==> config.mk <==
export PLATFORM = asap7
export DESIGN_NAME = spi_reg_access
export DESIGN_NICKNAME = d
export VERILOG_FILES = /design/src/rtl/spi_pkg.sv /design/src/rtl/spi_cycle_timer.sv /design/src/rtl/spi_reg_access.sv
export SDC_FILE = /design/constraint.sdc
export NUM_CORES = 1
export LEC_CHECK = 0
export ABC_AREA = 1
export BUFFER_PORTS_ARGS = -buffer_cell BUFx2_ASAP7_75t_R
export CELL_PAD_IN_SITES_DETAIL_PLACEMENT = 1
export CELL_PAD_IN_SITES_GLOBAL_PLACEMENT = 2
export CORE_UTILIZATION = 32
export CORNER = TC
export DETAILED_ROUTE_END_ITERATION = 8
export GPL_ROUTABILITY_DRIVEN = 0
export PLACE_DENSITY = 0.84
export SYNTH_ARGS = -nofsm -noshare
export SYNTH_HDL_FRONTEND = slang
export SYNTH_SLANG_ARGS = --single-unit
==> constraint.sdc <==
# times in ps, capacitances in fF
create_clock -name clk -period 253 [get_ports clk]
set_clock_uncertainty 5 [all_clocks]
set_input_delay 12.65 -clock clk [delete_from_list [all_inputs] [get_ports clk]]
set_output_delay 12.65 -clock clk [all_outputs]
set_load 1 [all_outputs]
==> src/rtl/spi_pkg.sv <==
// Shared types for the SPI register-access sequencer: FSM states, the 16-bit
// frame layout and small constant helpers.
package spi_pkg;

  typedef enum logic [2:0] {
    IDLE,
    SETUP,
    SEND,
    WAIT_RX,
    HOLD,
    RESP,
    GAP
  } spi_ra_state_e;

  localparam int FRAME_W        = 16;
  localparam int FRAME_RW_BIT   = 15;
  localparam int FRAME_ADDR_MSB = 14;
  localparam int FRAME_ADDR_LSB = 8;
  localparam int FRAME_DATA_MSB = 7;
  localparam int FRAME_DATA_LSB = 0;

  typedef struct packed {
    logic       rw;
    logic [6:0] addr;
    logic [7:0] data;
  } spi_frame_t;

  function automatic int max_int(input int a, input int b);
    return (a > b) ? a : b;
  endfunction

  // Reads carry a zero data byte so the slave sees a clean command word.
  function automatic spi_frame_t pack_frame(input logic       wr,
                                            input logic [6:0] addr,
                                            input logic [7:0] wdata,
                                            input logic       read_bit);
    spi_frame_t f;
    f.rw   = wr ? ~read_bit : read_bit;
    f.addr = addr;
    f.data = wr ? wdata : 8'h00;
    return f;
  endfunction

endpackage

==> src/rtl/spi_cycle_timer.sv <==
// Loadable down-counter shared by every timed sequencer state; it stops at
// zero instead of wrapping.
module spi_cycle_timer #(
  parameter int WIDTH = 8
) (
  input  logic             clk,
  input  logic             rst_n,
  input  logic             load,
  input  logic [WIDTH-1:0] load_val,
  output logic [WIDTH-1:0] value,
  output logic             done
);

  logic [WIDTH-1:0] cnt_q;
  logic [WIDTH-1:0] cnt_d;

  always_comb begin
    cnt_d = cnt_q;
    if (load) begin
      cnt_d = load_val;
    end else if (cnt_q != '0) begin
      cnt_d = cnt_q - 1'b1;
    end
  end

  always_ff @(posedge clk) begin
    if (!rst_n) begin
      cnt_q <= '0;
    end else begin
      cnt_q <= cnt_d;
    end
  end

  assign value = cnt_q;
  assign done  = (cnt_q == '0);

endmodule

==> src/rtl/spi_reg_access.sv <==
// Host-side register access sequencer in front of the 16-bit SPI master:
// frames one read/write at a time and frames it with chip-select timing.
//
// state   | meaning
// IDLE    | cs_n high, waiting for a host request
// SETUP   | cs_n low, counting chip-select setup
// SEND    | frame offered to the master until it is taken
// WAIT_RX | waiting for the received word or the timeout
// HOLD    | cs_n still low, counting chip-select hold
// RESP    | response presented to the host
// GAP     | cs_n high, enforced idle time before the next request
module spi_reg_access
  import spi_pkg::*;
#(
  parameter int   CS_SETUP_CYC = 4,
  parameter int   CS_HOLD_CYC  = 4,
  parameter int   GAP_CYC      = 8,
  parameter int   TIMEOUT_CYC  = 1024,
  parameter logic READ_BIT_VAL = 1'b1
) (
  input  logic        clk,
  input  logic        rst_n,
  input  logic        req_valid,
  output logic        req_ready,
  input  logic        req_wr,
  input  logic [6:0]  req_addr,
  input  logic [7:0]  req_wdata,
  output logic        rsp_valid,
  input  logic        rsp_ready,
  output logic [7:0]  rsp_rdata,
  output logic        rsp_err,
  output logic        m_valid,
  input  logic        m_ready,
  output logic [15:0] m_data,
  input  logic        m_rvalid,
  input  logic [15:0] m_rdata,
  output logic        cs_n
);

  localparam int MAX_CYC = max_int(max_int(CS_SETUP_CYC, CS_HOLD_CYC),
                                   max_int(GAP_CYC, TIMEOUT_CYC));
  localparam int TMR_W   = $clog2(MAX_CYC + 1);

  spi_ra_state_e state_q, state_d;
  spi_frame_t    frame_q, frame_d;
  logic          cs_n_q, cs_n_d;
  logic          m_valid_q, m_valid_d;
  logic [15:0]   m_data_q, m_data_d;
  logic          rsp_valid_q, rsp_valid_d;
  logic [7:0]    rsp_rdata_q, rsp_rdata_d;
  logic          rsp_err_q, rsp_err_d;

  logic             tmr_load;
  logic [TMR_W-1:0] tmr_load_val;
  logic [TMR_W-1:0] tmr_value_unused;
  logic             tmr_done;
  logic             rx_hi_unused;

  assign rx_hi_unused = ^m_rdata[FRAME_W-1:FRAME_DATA_MSB+1];

  spi_cycle_timer #(
    .WIDTH (TMR_W)
  ) u_timer (
    .clk      (clk),
    .rst_n    (rst_n),
    .load     (tmr_load),
    .load_val (tmr_load_val),
    .value    (tmr_value_unused),
    .done     (tmr_done)
  );

  always_comb begin
    state_d      = state_q;
    frame_d      = frame_q;
    cs_n_d       = cs_n_q;
    m_valid_d    = m_valid_q;
    m_data_d     = m_data_q;
    rsp_valid_d  = rsp_valid_q;
    rsp_rdata_d  = rsp_rdata_q;
    rsp_err_d    = rsp_err_q;
    tmr_load     = 1'b0;
    tmr_load_val = '0;

    case (state_q)
      IDLE: begin
        if (req_valid) begin
          frame_d      = pack_frame(req_wr, req_addr, req_wdata, READ_BIT_VAL);
          rsp_rdata_d  = 8'h00;
          rsp_err_d    = 1'b0;
          cs_n_d       = 1'b0;
          tmr_load     = 1'b1;
          // Timed states load N-1 so that the state lasts exactly N cycles.
          tmr_load_val = TMR_W'(CS_SETUP_CYC - 1);
          state_d      = SETUP;
        end
      end
      SETUP: begin
        if (tmr_done) begin
          m_valid_d = 1'b1;
          m_data_d  = frame_q;
          state_d   = SEND;
        end
      end
      SEND: begin
        if (m_ready) begin
          m_valid_d    = 1'b0;
          tmr_load     = 1'b1;
          tmr_load_val = TMR_W'(TIMEOUT_CYC);
          state_d      = WAIT_RX;
        end
      end
      WAIT_RX: begin
        // A word arriving on the terminal-count cycle still counts as a reply.
        if (m_rvalid) begin
          rsp_rdata_d  = (frame_q.rw == READ_BIT_VAL) ?
                         m_rdata[FRAME_DATA_MSB:FRAME_DATA_LSB] : 8'h00;
          rsp_err_d    = 1'b0;
          tmr_load     = 1'b1;
          tmr_load_val = TMR_W'(CS_HOLD_CYC - 1);
          state_d      = HOLD;
        end else if (tmr_done) begin
          rsp_rdata_d  = 8'h00;
          rsp_err_d    = 1'b1;
          tmr_load     = 1'b1;
          tmr_load_val = TMR_W'(CS_HOLD_CYC - 1);
          state_d      = HOLD;
        end
      end
      HOLD: begin
        if (tmr_done) begin
          cs_n_d      = 1'b1;
          rsp_valid_d = 1'b1;
          state_d     = RESP;
        end
      end
      RESP: begin
        if (rsp_ready) begin
          rsp_valid_d  = 1'b0;
          tmr_load     = 1'b1;
          tmr_load_val = TMR_W'(GAP_CYC - 1);
          state_d      = GAP;
        end
      end
      GAP: begin
        if (tmr_done) begin
          state_d = IDLE;
        end
      end
      default: begin
        state_d = IDLE;
      end
    endcase
  end

  always_ff @(posedge clk) begin
    if (!rst_n) begin
      state_q     <= IDLE;
      frame_q     <= '0;
      cs_n_q      <= 1'b1;
      m_valid_q   <= 1'b0;
      m_data_q    <= '0;
      rsp_valid_q <= 1'b0;
      rsp_rdata_q <= '0;
      rsp_err_q   <= 1'b0;
    end else begin
      state_q     <= state_d;
      frame_q     <= frame_d;
      cs_n_q      <= cs_n_d;
      m_valid_q   <= m_valid_d;
      m_data_q    <= m_data_d;
      rsp_valid_q <= rsp_valid_d;
      rsp_rdata_q <= rsp_rdata_d;
      rsp_err_q   <= rsp_err_d;
    end
  end

  assign req_ready = (state_q == IDLE);
  assign cs_n      = cs_n_q;
  assign m_valid   = m_valid_q;
  assign m_data    = m_data_q;
  assign rsp_valid = rsp_valid_q;
  assign rsp_rdata = rsp_rdata_q;
  assign rsp_err   = rsp_err_q;

endmodule

==> summary.txt, run 1 <==
Timing
  – Final worst slack: -0.971 ps
  – Post-layout minimum cycle time: roughly 250 ps
  – Fin. Hold Viols: 0
  – Final setup vio count: 5
  – RSZ-0062 raised after global routing: yes
  – Max Freq: a little under 4000 MHz
  – WHS: about 4.6 ps
  – Period utilization: 1.00
  – Slew HR: 0.791
  – Max-slew violations: 0
  – Worst-Margin Slew: around 67 ps

Critical path
  – Worst EP arrival: 295 ps
  – Critical path type: register to register
  – Worst Setup SP: state_q[0]
  – Crit end category: register
  – CP max-delay cell: DFFHQNx2
  – Family with the most delay on the worst path: flip-flops
  – Critical-path cell list: NAND2x2, NOR3x2, BUFx3, AOI21x1, BUFx6f, NAND2x1, AOI21x1
  – Critical Path Fanout Max: 9
  – FF-to-FF Start: state_q[0]
  – Cell mode on critical path: AOI21x1
  – Worst Setup Start Kind: register
  – Slowest stage delay, CP: roughly 75 ps
  – WP buf/inv: 2
  – Worst EP required: just under 300 ps

Route
  – Drt pass-1 iters: 3
  – DR vias/cell: 5.62
  – DRT iter0 DRCs: just over 50
  – Wire per inst: about 1.6 um
  – DRC viols: 0
  – Routed WL: approximately 870 um
  – Via count: slightly above 3,000
  – Detail Route Antenna Nets: 0

Placement
  – Cells after DPL: between 400 and 500
  – DP Area: 49.6 um^2
  – Port Buffers: 58
  – HPWL Detailed: roughly 610 um
  – Worst slack, placed: -10.6 ps

Power
  – NetSw: ~570 uW
  – Combinational share of power: 0.505
  – Leak: around 52 nW
  – Power Density: 26,900 nW/um^2
  – Sw Ratio: 0.376
  – Sequential Power Share: 0.325
  – Internal power: ~940 uW
  – Clock power share: 0.169
  – Peak supply drop: between 10 and 15 mV

Clock tree
  – Clk sinks: 58
  – CTS max path bufs: 2
  – CTS tree: built
  – Worst-Skew Late Latency: slightly above 60 ps
  – Clock Tree Root: BUFx4
  – CTS clk-pin slew, worst paths: 21 ps
  – H-Tree Depth: 3
  – Inserted Clock Buffers: 9

Floorplanning
  – Die ar.: 176 um^2
  – FP Rows: approximately 40
  – Io pins: 67
  – Initial core utilization: 0.327
  – Die height: 13.3 um
  – Core area: 124 um^2
  – Die W: 13.3 um

Status
  – Failing checks: negative setup slack
  – Status: complete, but fails checks

Synth
  – Synth area leader: DFFHQNx1
  – Async SR Flop Fraction: 0
  – Top FF cell, synth: DFFHQNx1
  – Flops & latches, synth: 58
  – Synth top area share: 0.416
  – Synth warn: 1
  – Yosys cell types: 29
  – Cell area after synthesis: just over 40 um^2
  – Syn Nets: 359
  – Cells after Synth: 321
  – Seq/Total Area, Yosys: 0.416
  – Syn Area/Cell: around 0.13 um^2
  – Synth cell count leaders: DFFHQNx1, INVx1, NAND2x1
  – Ranking of synthesized cells by area: DFFHQNx1, AOI21x1, NAND2x1
  – Most numerous cell in the Yosys netlist: DFFHQNx1

Min path
  – Worst min path class: primary input to register
  – Min-delay src: req_wr

Layout
  – Ant. Diodes: 0
  – Fraction of layout cells with a size suffix above 1: 0.446
  – Layout overhead on the synthesized area: 37.4%
  – Core Util, Final: 0.449
  – Layout Cells excl Fill: about 540
  – Fillers: just over 800
  – Net count, final: 495
  – Design area: about 56 um^2

GRT
  – Pin count of the biggest net entering global routing: 25
  – Remaining global-route overflow: 0
  – Vias in the first global route: 3,144
  – Total track usage: 0.0622
  – First-pass GRT wire length: 1.43 mm

Flow run
  – Max cap viols: 0
## worst paths after layout
path | end | slack, ps | cells after the start
worst max-delay path | rsp_rdata[1] | -1 | 7
worst min-delay path | frame_q[15] | 5 | 4
worst max register to register | rsp_rdata[1] | -1 | 7
worst min register to register | m_data[7] | 45 | 1
## state kept, by name, indices dropped and copies added, names as in the netlist
register,flops
frame_q,16
m_data,16
u_timer.value,11
rsp_rdata,8
state_q,3
cs_n,1
m_valid,1
rsp_err,1
rsp_valid,1
## metal layers
layer,vias up,GRT usage,wire (um)
M7,-,0,0
M6,0,0,0
M5,0,0.0273,37
M4,35,0.0164,49
M3,105,0.121,405
M2,1626,0.140,373
M1,1292,-,-
## logic make-up (layout without fill, tap and decap cells)
family | count (synthesis) | count (layout) | synth area share
buffers and inverters | 75 | 216 | 0.0983
AO/OA/AOI/OAI | 94 | 94 | 0.249
AND/OR/NAND/NOR | 92 | 92 | 0.229
XOR/XNOR | 2 | 2 | 0.00789
flip-flops | 58 | 58 | 0.416
## repair_timing
action | 4_1_cts | 5_1_grt
setup buffers | 6 | 2
pin swaps | 5 | 3
endpoints found under the hold margin | 24 | 0
setup endpoints to repair | 10 | 32
cloned | 0 | 1
resized for setup | 5 | 8
hold buffers | 39 | 0
## worst register-to-register path, stage delays in order (launching register included)
cell and delay, ps:
DFFHQNx2 75, NAND2x2 32, NOR3x2 25, BUFx3 25
AOI21x1 22, BUFx6f 31, NAND2x1 13, AOI21x1 12
## metrics by stage
stage / total power, mW / setup TNS [ps]
finish: 1.50 / -3.07
global route: 1.56 / -206
CTS: 1.49 / -22.1
detailed placement: 1.21 / -50.7
global placement: 1.20 / -36.2
floorplan: 1.03 / -37.0
## power by group through the flow
stage / Combinational [mW] / Clock, mW / Sequential, mW
after floorplan: 0.536 / 0 / 0.496
after global placement: 0.702 / 0 / 0.501
after detailed placement: 0.708 / 0 / 0.502
after CTS: 0.745 / 0.258 / 0.489
after global routing: 0.802 / 0.267 / 0.495
final: 0.760 / 0.254 / 0.489
## layout make-up
type	instances	area [um^2]	share of cell area
sequential	58	16.9	0.303
inverter	61	2.90	0.0519
multi-input combinational	188	20.1	0.359
tap	82	2.39	0.0428
timing repair buffer	139	11.5	0.205
clock inverter	2	0.146	0.00261
clock buffer	14	1.95	0.0350
## cell usage in the layout (no fill, tap or decap), types with 2 or more instances in the layout
cell type,n
BUFx2,97
DFFHQNx1,56
INVx1,53
NAND2x1,37
AOI21x1,37
BUFx3,32
AO21x1,29
NOR2x1,22
OA211x2,15
BUFx4,10
BUFx6f,9
NAND2x2,7
OAI21x1,7
AND3x1,6
OA21x2,5
NOR2x2,4
INVx2,4
NAND3x1,4
AND2x2,3
INVx3,3
NOR3x2,2
INVx4,2
OR3x1,2
XOR2x2,2
BUFx10,2
DFFHQNx2,2
(Power assumes the default switching activity.)
==> run 2: changes to the inputs <==
--- a/config.mk
+++ b/config.mk
@@ -5,15 +5,15 @@
 export SDC_FILE = /design/constraint.sdc
 export NUM_CORES = 1
 export LEC_CHECK = 0
-export ABC_AREA = 1
-export BUFFER_PORTS_ARGS = -buffer_cell BUFx2_ASAP7_75t_R
+export ABC_AREA = 0
 export CELL_PAD_IN_SITES_DETAIL_PLACEMENT = 1
 export CELL_PAD_IN_SITES_GLOBAL_PLACEMENT = 2
-export CORE_UTILIZATION = 32
+export CORE_UTILIZATION = 36
 export CORNER = TC
 export DETAILED_ROUTE_END_ITERATION = 8
+export DONT_BUFFER_PORTS = 1
 export GPL_ROUTABILITY_DRIVEN = 0
-export PLACE_DENSITY = 0.84
+export PLACE_DENSITY = 0.83
 export SYNTH_ARGS = -nofsm -noshare
 export SYNTH_HDL_FRONTEND = slang
 export SYNTH_SLANG_ARGS = --single-unit
==> summary.txt, run 2 <==
Status
  – Status: complete, but fails checks
  – Failing checks: negative hold slack, negative setup slack

Floorplanning
  – Io pins: 67 (unchanged)
  – FP Rows: 37 (-9.8%)
  – Die ar.: 151 um^2 (-14%)
  – Core area: 102 um^2 (-18%)
  – Initial core utilization: 0.372 (+0.0448)
  – Die height: 12.3 um (-7.4%)
  – Die W: 12.3 um (-7.4%)

Timing
  – Fin. Hold Viols: 53 (+53)
  – WHS: -46.5 ps (-51.0 ps)
  – Worst-Margin Slew: 58.4 ps (-8.65 ps)
  – Slew HR: 0.818 (+0.0270)
  – Max Freq: 3790 MHz (-3.7%)
  – Final setup vio count: 24 (+19)
  – Max-slew violations: 0 (unchanged)
  – Period utilization: 1.04 (+0.0383)
  – Final worst slack: -10.7 ps (-9.70 ps)
  – Post-layout minimum cycle time: 264 ps (+9.70 ps)
  – RSZ-0062 raised after global routing: yes

Synth
  – Yosys cell types: 30 (+3.4%)
  – Synth cell count leaders: DFFHQNx1, INVx1, OA211x2
  – Syn Nets: 335 (-6.7%)
  – Simple-gate portion of the synthesized area: 0.240 (+0.0104)
  – Async SR Flop Fraction: 0 (unchanged)
  – Syn Area/Cell: 0.128 um^2 (+1.3%)
  – Cell area after synthesis: 38.1 um^2 (-6.3%)
  – Compound-Gate Fraction of Synth Area: 0.205 (-0.0434)
  – Ranking of synthesized cells by area: DFFHQNx1, OA211x2, INVx1
  – Synth top area share: 0.444 (+0.0279)
  – Seq/Total Area, Yosys: 0.444 (+0.0279)
  – Top FF cell, synth: DFFHQNx1
  – Cells after Synth: 297 (-7.5%)
  – Largest family of logic cells by synthesized area: simple AND/OR/NAND/NOR gates
  – Adder-Cell Fraction of Synth Area: 0 (unchanged)
  – XOR/XNOR Fraction of Synth Area: 0.00842 (+0.000528)
  – Most numerous cell in the Yosys netlist: DFFHQNx1
  – Flops & latches, synth: 58 (unchanged)
  – Synth warn: 1 (unchanged)
  – Synth area leader: DFFHQNx1

Clock tree
  – CTS clk-pin slew, worst paths: 29 ps (+8 ps)
  – Worst-Skew Late Latency: 61 ps (about the same)
  – CTS tree: built
  – Inserted Clock Buffers: 9 (unchanged)
  – Clock Tree Root: BUFx2
  – Clk sinks: 58 (unchanged)
  – H-Tree Depth: 3 (unchanged)
  – CTS max path bufs: 2 (unchanged)

Critical path
  – Crit end category: register
  – R2r setup slk: -11 ps (-10 ps)
  – R2R cell count: 6 (-1)
  – Worst Setup SP: u_timer.value[1]
  – Worst Setup Start Kind: register
  – Worst Setup EP: m_data[7]
  – Critical path type: register to register
  – Critical Path Fanout Max: 9 (unchanged)
  – Worst EP required: 296 ps (+2 ps)
  – FF-to-FF Start: u_timer.value[1]
  – Reg-to-Reg End: m_data[7]
  – Worst EP arrival: 306 ps (+11 ps)

Flow run
  – Max cap viols: 0 (unchanged)

Layout
  – Design area: 47.0 um^2 (-16%)
  – Fraction of layout cells with a size suffix above 1: 0.472 (+0.0264)
  – Most frequent cells in the layout: DFFHQNx1, BUFx2, INVx1
  – Ant. Diodes: 0 (unchanged)
  – Fillers: 671 (-19%)
  – Layout overhead on the synthesized area: 23.3%
  – Net count, final: 415 (-16%)
  – Most common cell after layout, fill and taps aside: DFFHQNx1

Power
  – Sequential Power Share: 0.352 (+0.027)
  – NetSw: 416 uW (-26%)
  – Peak supply drop: 6.51 mV (-35%)
  – Leak: 44.1 nW (-15%)
  – Power Density: 25,600 nW/um^2 (-4.8%)
  – Clock power share: 0.121 (-0.048)
  – Sw Ratio: 0.346 (-0.0306)
  – Combinational share of power: 0.526 (+0.021)
  – Internal power: 787 uW (-16%)

GRT
  – First-pass GRT wire length: 1.28 mm (-11%)
  – Pin count of the biggest net entering global routing: 48 (+92%)
  – Remaining global-route overflow: 0 (unchanged)
  – Vias in the first global route: 2,716 (-14%)
  – Total track usage: 0.0669 (+0.00470)

Min path
  – Worst min path class: primary input to register

Route
  – DRT iter0 DRCs: 76 (+49%)
  – Routed WL: 821 um (-5.3%)
  – Drt pass-1 iters: 3 (unchanged)
  – DR vias/cell: 6.25 (+11%)
  – Wire per inst: 1.81 um (+14%)
  – DRC viols: 0 (unchanged)
  – Detail Route Antenna Nets: 0 (unchanged)
  – Via count: 2,833 (-7.4%)

Placement
  – Port Buffers: 0 (-100%)
  – Worst slack, placed: -13.1 ps (-2.43 ps)
  – HPWL Detailed: 558 um (-8.9%)
  – DP Area: 42.0 um^2 (-15%)
[run 2: changes by cell type in the layout (fill, tap and decap cells not counted), moves of 14 or more]
cell	change
AND2x2	+14
AO21x1	-19
AOI21x1	-30
BUFx2	-40
NAND2x1	-20
[run 2: final cells by class]
class                           instances  area (um^2)  share of cell area
Clock buffer                           13         1.04              0.0220
Inverter                               54         2.36              0.0503
Multi-Input combinational cell        169         17.5               0.373
Sequential cell                        58         16.9               0.360
Tap cell                               74         2.16              0.0459
Timing Repair Buffer                   85         7.00               0.149
[run 2: per-stage QoR]
stage | util | cells | total power, mW | TNS [ps]
2_1_floorplan | - | 297 | 0.924 | -382
3_3_place_gp | 0.410 | 389 | 1.02 | -89.5
3_5_place_dp | 0.410 | 389 | 1.02 | -182
4_1_cts | 0.439 | 427 | 1.19 | -205
5_1_grt | 0.458 | 453 | 1.25 | -404
6_report | 0.458 | 453 | 1.20 | -169
[run 2: routing by layer]
metal	track usage	routed length, um
M2	0.145	331
M3	0.124	383
M4	0.0226	51
M5	0.0379	55
M6	0	0
M7	0	0
[run 2: cells by family after synthesis]
logic type,count (synthesis)
AO/OA/AOI/OAI,71
XOR/XNOR,2
buffers and inverters,70
flip-flops,58
AND/OR/NAND/NOR,96
[run 2: worst min-delay path by stage]
stage	from	end	slack [ps]	cells after the start
2_1_floorplan	m_rdata[0]	rsp_rdata[0]	15	1
3_3_place_gp	m_rdata[5]	rsp_rdata[5]	15	1
3_5_place_dp	rst_n	state_q[2]	14	1
4_1_cts	rst_n	state_q[2]	-57	1
5_1_grt	rst_n	state_q[2]	-55	1
6_report	rst_n	state_q[2]	-46	1
[run 2: power by group through the flow]
stage,Sequential (mW),Clock (mW),Combinational [mW]
after floorplan,0.449,0,0.475
after global placement,0.437,0,0.580
after detailed placement,0.437,0,0.586
after CTS,0.424,0.150,0.611
after global routing,0.428,0.160,0.667
final,0.424,0.146,0.633
[run 2: what timing repair did]
item	4_1_cts	5_1_grt
endpoints found under the setup margin	32	36
hold buffers	22	22
resized for setup	4	1
pin swaps	5	5
setup buffers	1	4
cloned	2	0
hold endpoints to repair	58	53
[run 2: worst max-delay path, stage by stage, from the launching register on]
cell and delay (ps):
DFFHQNx1 59, AND4x2 47, NAND3x2 12, OR4x2 53, BUFx6f 30, NAND2x1 14
OA211x2 27
==> run 3: changes to the inputs <==
--- a/config.mk
+++ b/config.mk
@@ -8,6 +8,7 @@
 export ABC_AREA = 0
 export CELL_PAD_IN_SITES_DETAIL_PLACEMENT = 1
 export CELL_PAD_IN_SITES_GLOBAL_PLACEMENT = 2
+export CORE_ASPECT_RATIO = 0.8
 export CORE_UTILIZATION = 36
 export CORNER = TC
 export DETAILED_ROUTE_END_ITERATION = 8
==> summary.txt, run 3 (synthesis results as in run 2) <==
Layout
  – Register area: 16.9 um^2 (unchanged)
  – Design area: 46.9 um^2 (-0.22%)
  – Fillers: 671 (unchanged)
  – Fraction of layout cells with a size suffix above 1: 0.455 (-0.0175)
  – Most common cell after layout, fill and taps aside: DFFHQNx1
  – Most frequent cells in the layout: DFFHQNx1, INVx1, BUFx3
  – Layout overhead on the synthesized area: 23.0%
  – Area of the multi-input gates: 18.0 um^2 (+2.8%)
  – Layout Cells excl Fill: 431 (-4.9%)
  – Ant. Diodes: 0 (unchanged)
  – Net count, final: 398 (-4.1%)

Power
  – Leak: 45.6 nW (+3.3%)
  – Sw Ratio: 0.344 (-0.00163)
  – Sequential Power Share: 0.326 (-0.026)
  – Clock power share: 0.158 (+0.037)
  – Combinational share of power: 0.516 (-0.010)
  – Internal power: 868 uW (+10%)
  – NetSw: 456 uW (+9.5%)
  – Post-route total power: 1.32 mW (+10%)
  – Peak supply drop: 5.23 mV (-20%)
  – Power Density: 28,200 nW/um^2 (+10%)

Clock tree
  – Clock Tree Root: BUFx4
  – Worst-Skew Late Latency: 62 ps (about the same)
  – CTS max path bufs: 2 (unchanged)
  – CTS tree: built
  – CTS clk-pin slew, worst paths: 21 ps (-8 ps)
  – Inserted Clock Buffers: 9 (unchanged)
  – Clk sinks: 58 (unchanged)
  – H-Tree Depth: 3 (unchanged)

Route
  – M4 wire len: 63 um (+24%)
  – Wire per inst: 1.91 um (+5.4%)
  – Max Used Layer: M5
  – M3 wire length: 381 um (-0.52%)
  – DR vias/cell: 6.51 (+4.0%)
  – DRT M2 WL: 337 um (+1.8%)
  – Routed WL: 823 um (+0.24%)
  – DRT iter0 DRCs: 81 (+6.6%)
  – Via count: 2,804 (-1.0%)
  – Drt pass-1 iters: 3 (unchanged)
  – Detail Route Antenna Nets: 0 (unchanged)
  – DRC viols: 0 (unchanged)

Critical path
  – R2R cell count: 6 (unchanged)
  – Worst Setup Start Kind: register
  – R2r setup slk: -7 ps (+4 ps)
  – FF-to-FF Start: u_timer.value[6]
  – Critical path type: register to register
  – Worst EP required: 296 ps (about the same)
  – Crit end category: register
  – Worst EP arrival: 303 ps (-3 ps)
  – Critical Path Fanout Max: 10 (+1)
  – Reg-to-Reg End: m_data[7]

Placement
  – DP Area: 41.8 um^2 (-0.56%)
  – Worst slack, placed: -18.4 ps (-5.31 ps)
  – HPWL Detailed: 566 um (+1.3%)
  – Port Buffers: 0 (unchanged)
  – Cells after DPL: 383 (-1.5%)

Timing
  – RSZ-0062 raised after global routing: yes
  – Worst-Margin Slew: 54.2 ps (-4.13 ps)
  – Max Freq: 3850 MHz (+1.4%)
  – Period utilization: 1.03 (-0.0147)
  – Final setup vio count: 19 (-21%)
  – Post-layout minimum cycle time: 260 ps (-3.71 ps)
  – WHS: -46.0 ps (+0.471 ps)
  – Final worst slack: -6.96 ps (+3.71 ps)
  – Slew HR: 0.831 (+0.0129)
  – Max-slew violations: 0 (unchanged)
  – Fin. Hold Viols: 53 (unchanged)

Status
  – Status: complete, but fails checks
  – Failing checks: negative hold slack, negative setup slack

GRT
  – Remaining global-route overflow: 0 (unchanged)
  – First-pass GRT wire length: 1.28 mm (-0.16%)
  – Vias in the first global route: 2,675 (-1.5%)
  – Pin count of the biggest net entering global routing: 48 (unchanged)
  – Total track usage: 0.0681 (+0.00128)

Floorplanning
  – Die height: 11.2 um (-8.8%)
  – Initial core utilization: 0.374 (+0.00180)
  – Die ar.: 151 um^2 (+0.17%)
  – Die W: 13.5 um (+9.9%)
  – Core area: 102 um^2 (-0.48%)
  – FP Rows: 33 (-11%)
  – Io pins: 67 (unchanged)

Min path
  – Min-delay src: rst_n
  – WHS Path Cells: 1 (unchanged)
  – Hold path endpoint: u_timer.value[2]
  – Worst min path class: primary input to register

Flow run
  – Max cap viols: 0 (unchanged)
run 3: area by class of cell:
class                      instances  share of cell area
clock inverter                     3             0.00529
timing repair buffer              68               0.128
inverter                          54              0.0504
multi-input combinational        169               0.384
clock buffer                      13              0.0305
sequential                        58               0.361
tap                               66              0.0411
run 3: worst max-delay path by stage:
stage	startpoint	end	cells after the start
after floorplan	u_timer.value[4]	m_data[13]	7
after global placement	u_timer.value[5]	rsp_err	6
after detailed placement	u_timer.value[6]	rsp_err	6
after CTS	u_timer.value[0]	m_data[3]	6
after global routing	u_timer.value[0]	m_data[13]	6
final	u_timer.value[6]	m_data[7]	6
run 3: power groups by stage:
stage | registers (mW) | logic, mW | clock network [mW]
detailed placement | 0.444 | 0.600 | 0
global route | 0.436 | 0.713 | 0.221
global placement | 0.444 | 0.593 | 0
finish | 0.432 | 0.683 | 0.209
floorplan | 0.449 | 0.475 | 0
CTS | 0.432 | 0.660 | 0.212
run 3: what timing repair did:
| action | in CTS | in global routing |
|---|---|---|
| pin swaps | 7 | 21 |
| endpoints found under the setup margin | 30 | 35 |
| setup buffers | 3 | 5 |
| endpoints found under the hold margin | 58 | 54 |
| gates cloned | 2 | 0 |
| hold buffers | 18 | 5 |
| gates resized for setup | 10 | 11 |
run 3: stage by stage:
stage	util	setup TNS, ps	hold slack, ps
after floorplan	-	-382	14.6
after global placement	0.409	-200	14.7
after detailed placement	0.409	-212	14.9
after CTS	0.446	-88.6	-51.0
after global routing	0.460	-248	-50.1
final	0.460	-101	-46.0
run 3: per-layer routing:
metal / vias up / track usage
M7: - / 0
M3: 116 / 0.127
M5: 0 / 0.0290
M1: 1123 / -
M2: 1521 / 0.150
M4: 44 / 0.0293
M6: 0 / 0
run 3: worst max-delay path: stages (launching register included):
cell and delay, ps:
DFFHQNx1 56, AND4x2 47, NAND3x2 14, OR4x2 54, BUFx6f 29, NAND2x1 11
OA211x2 27
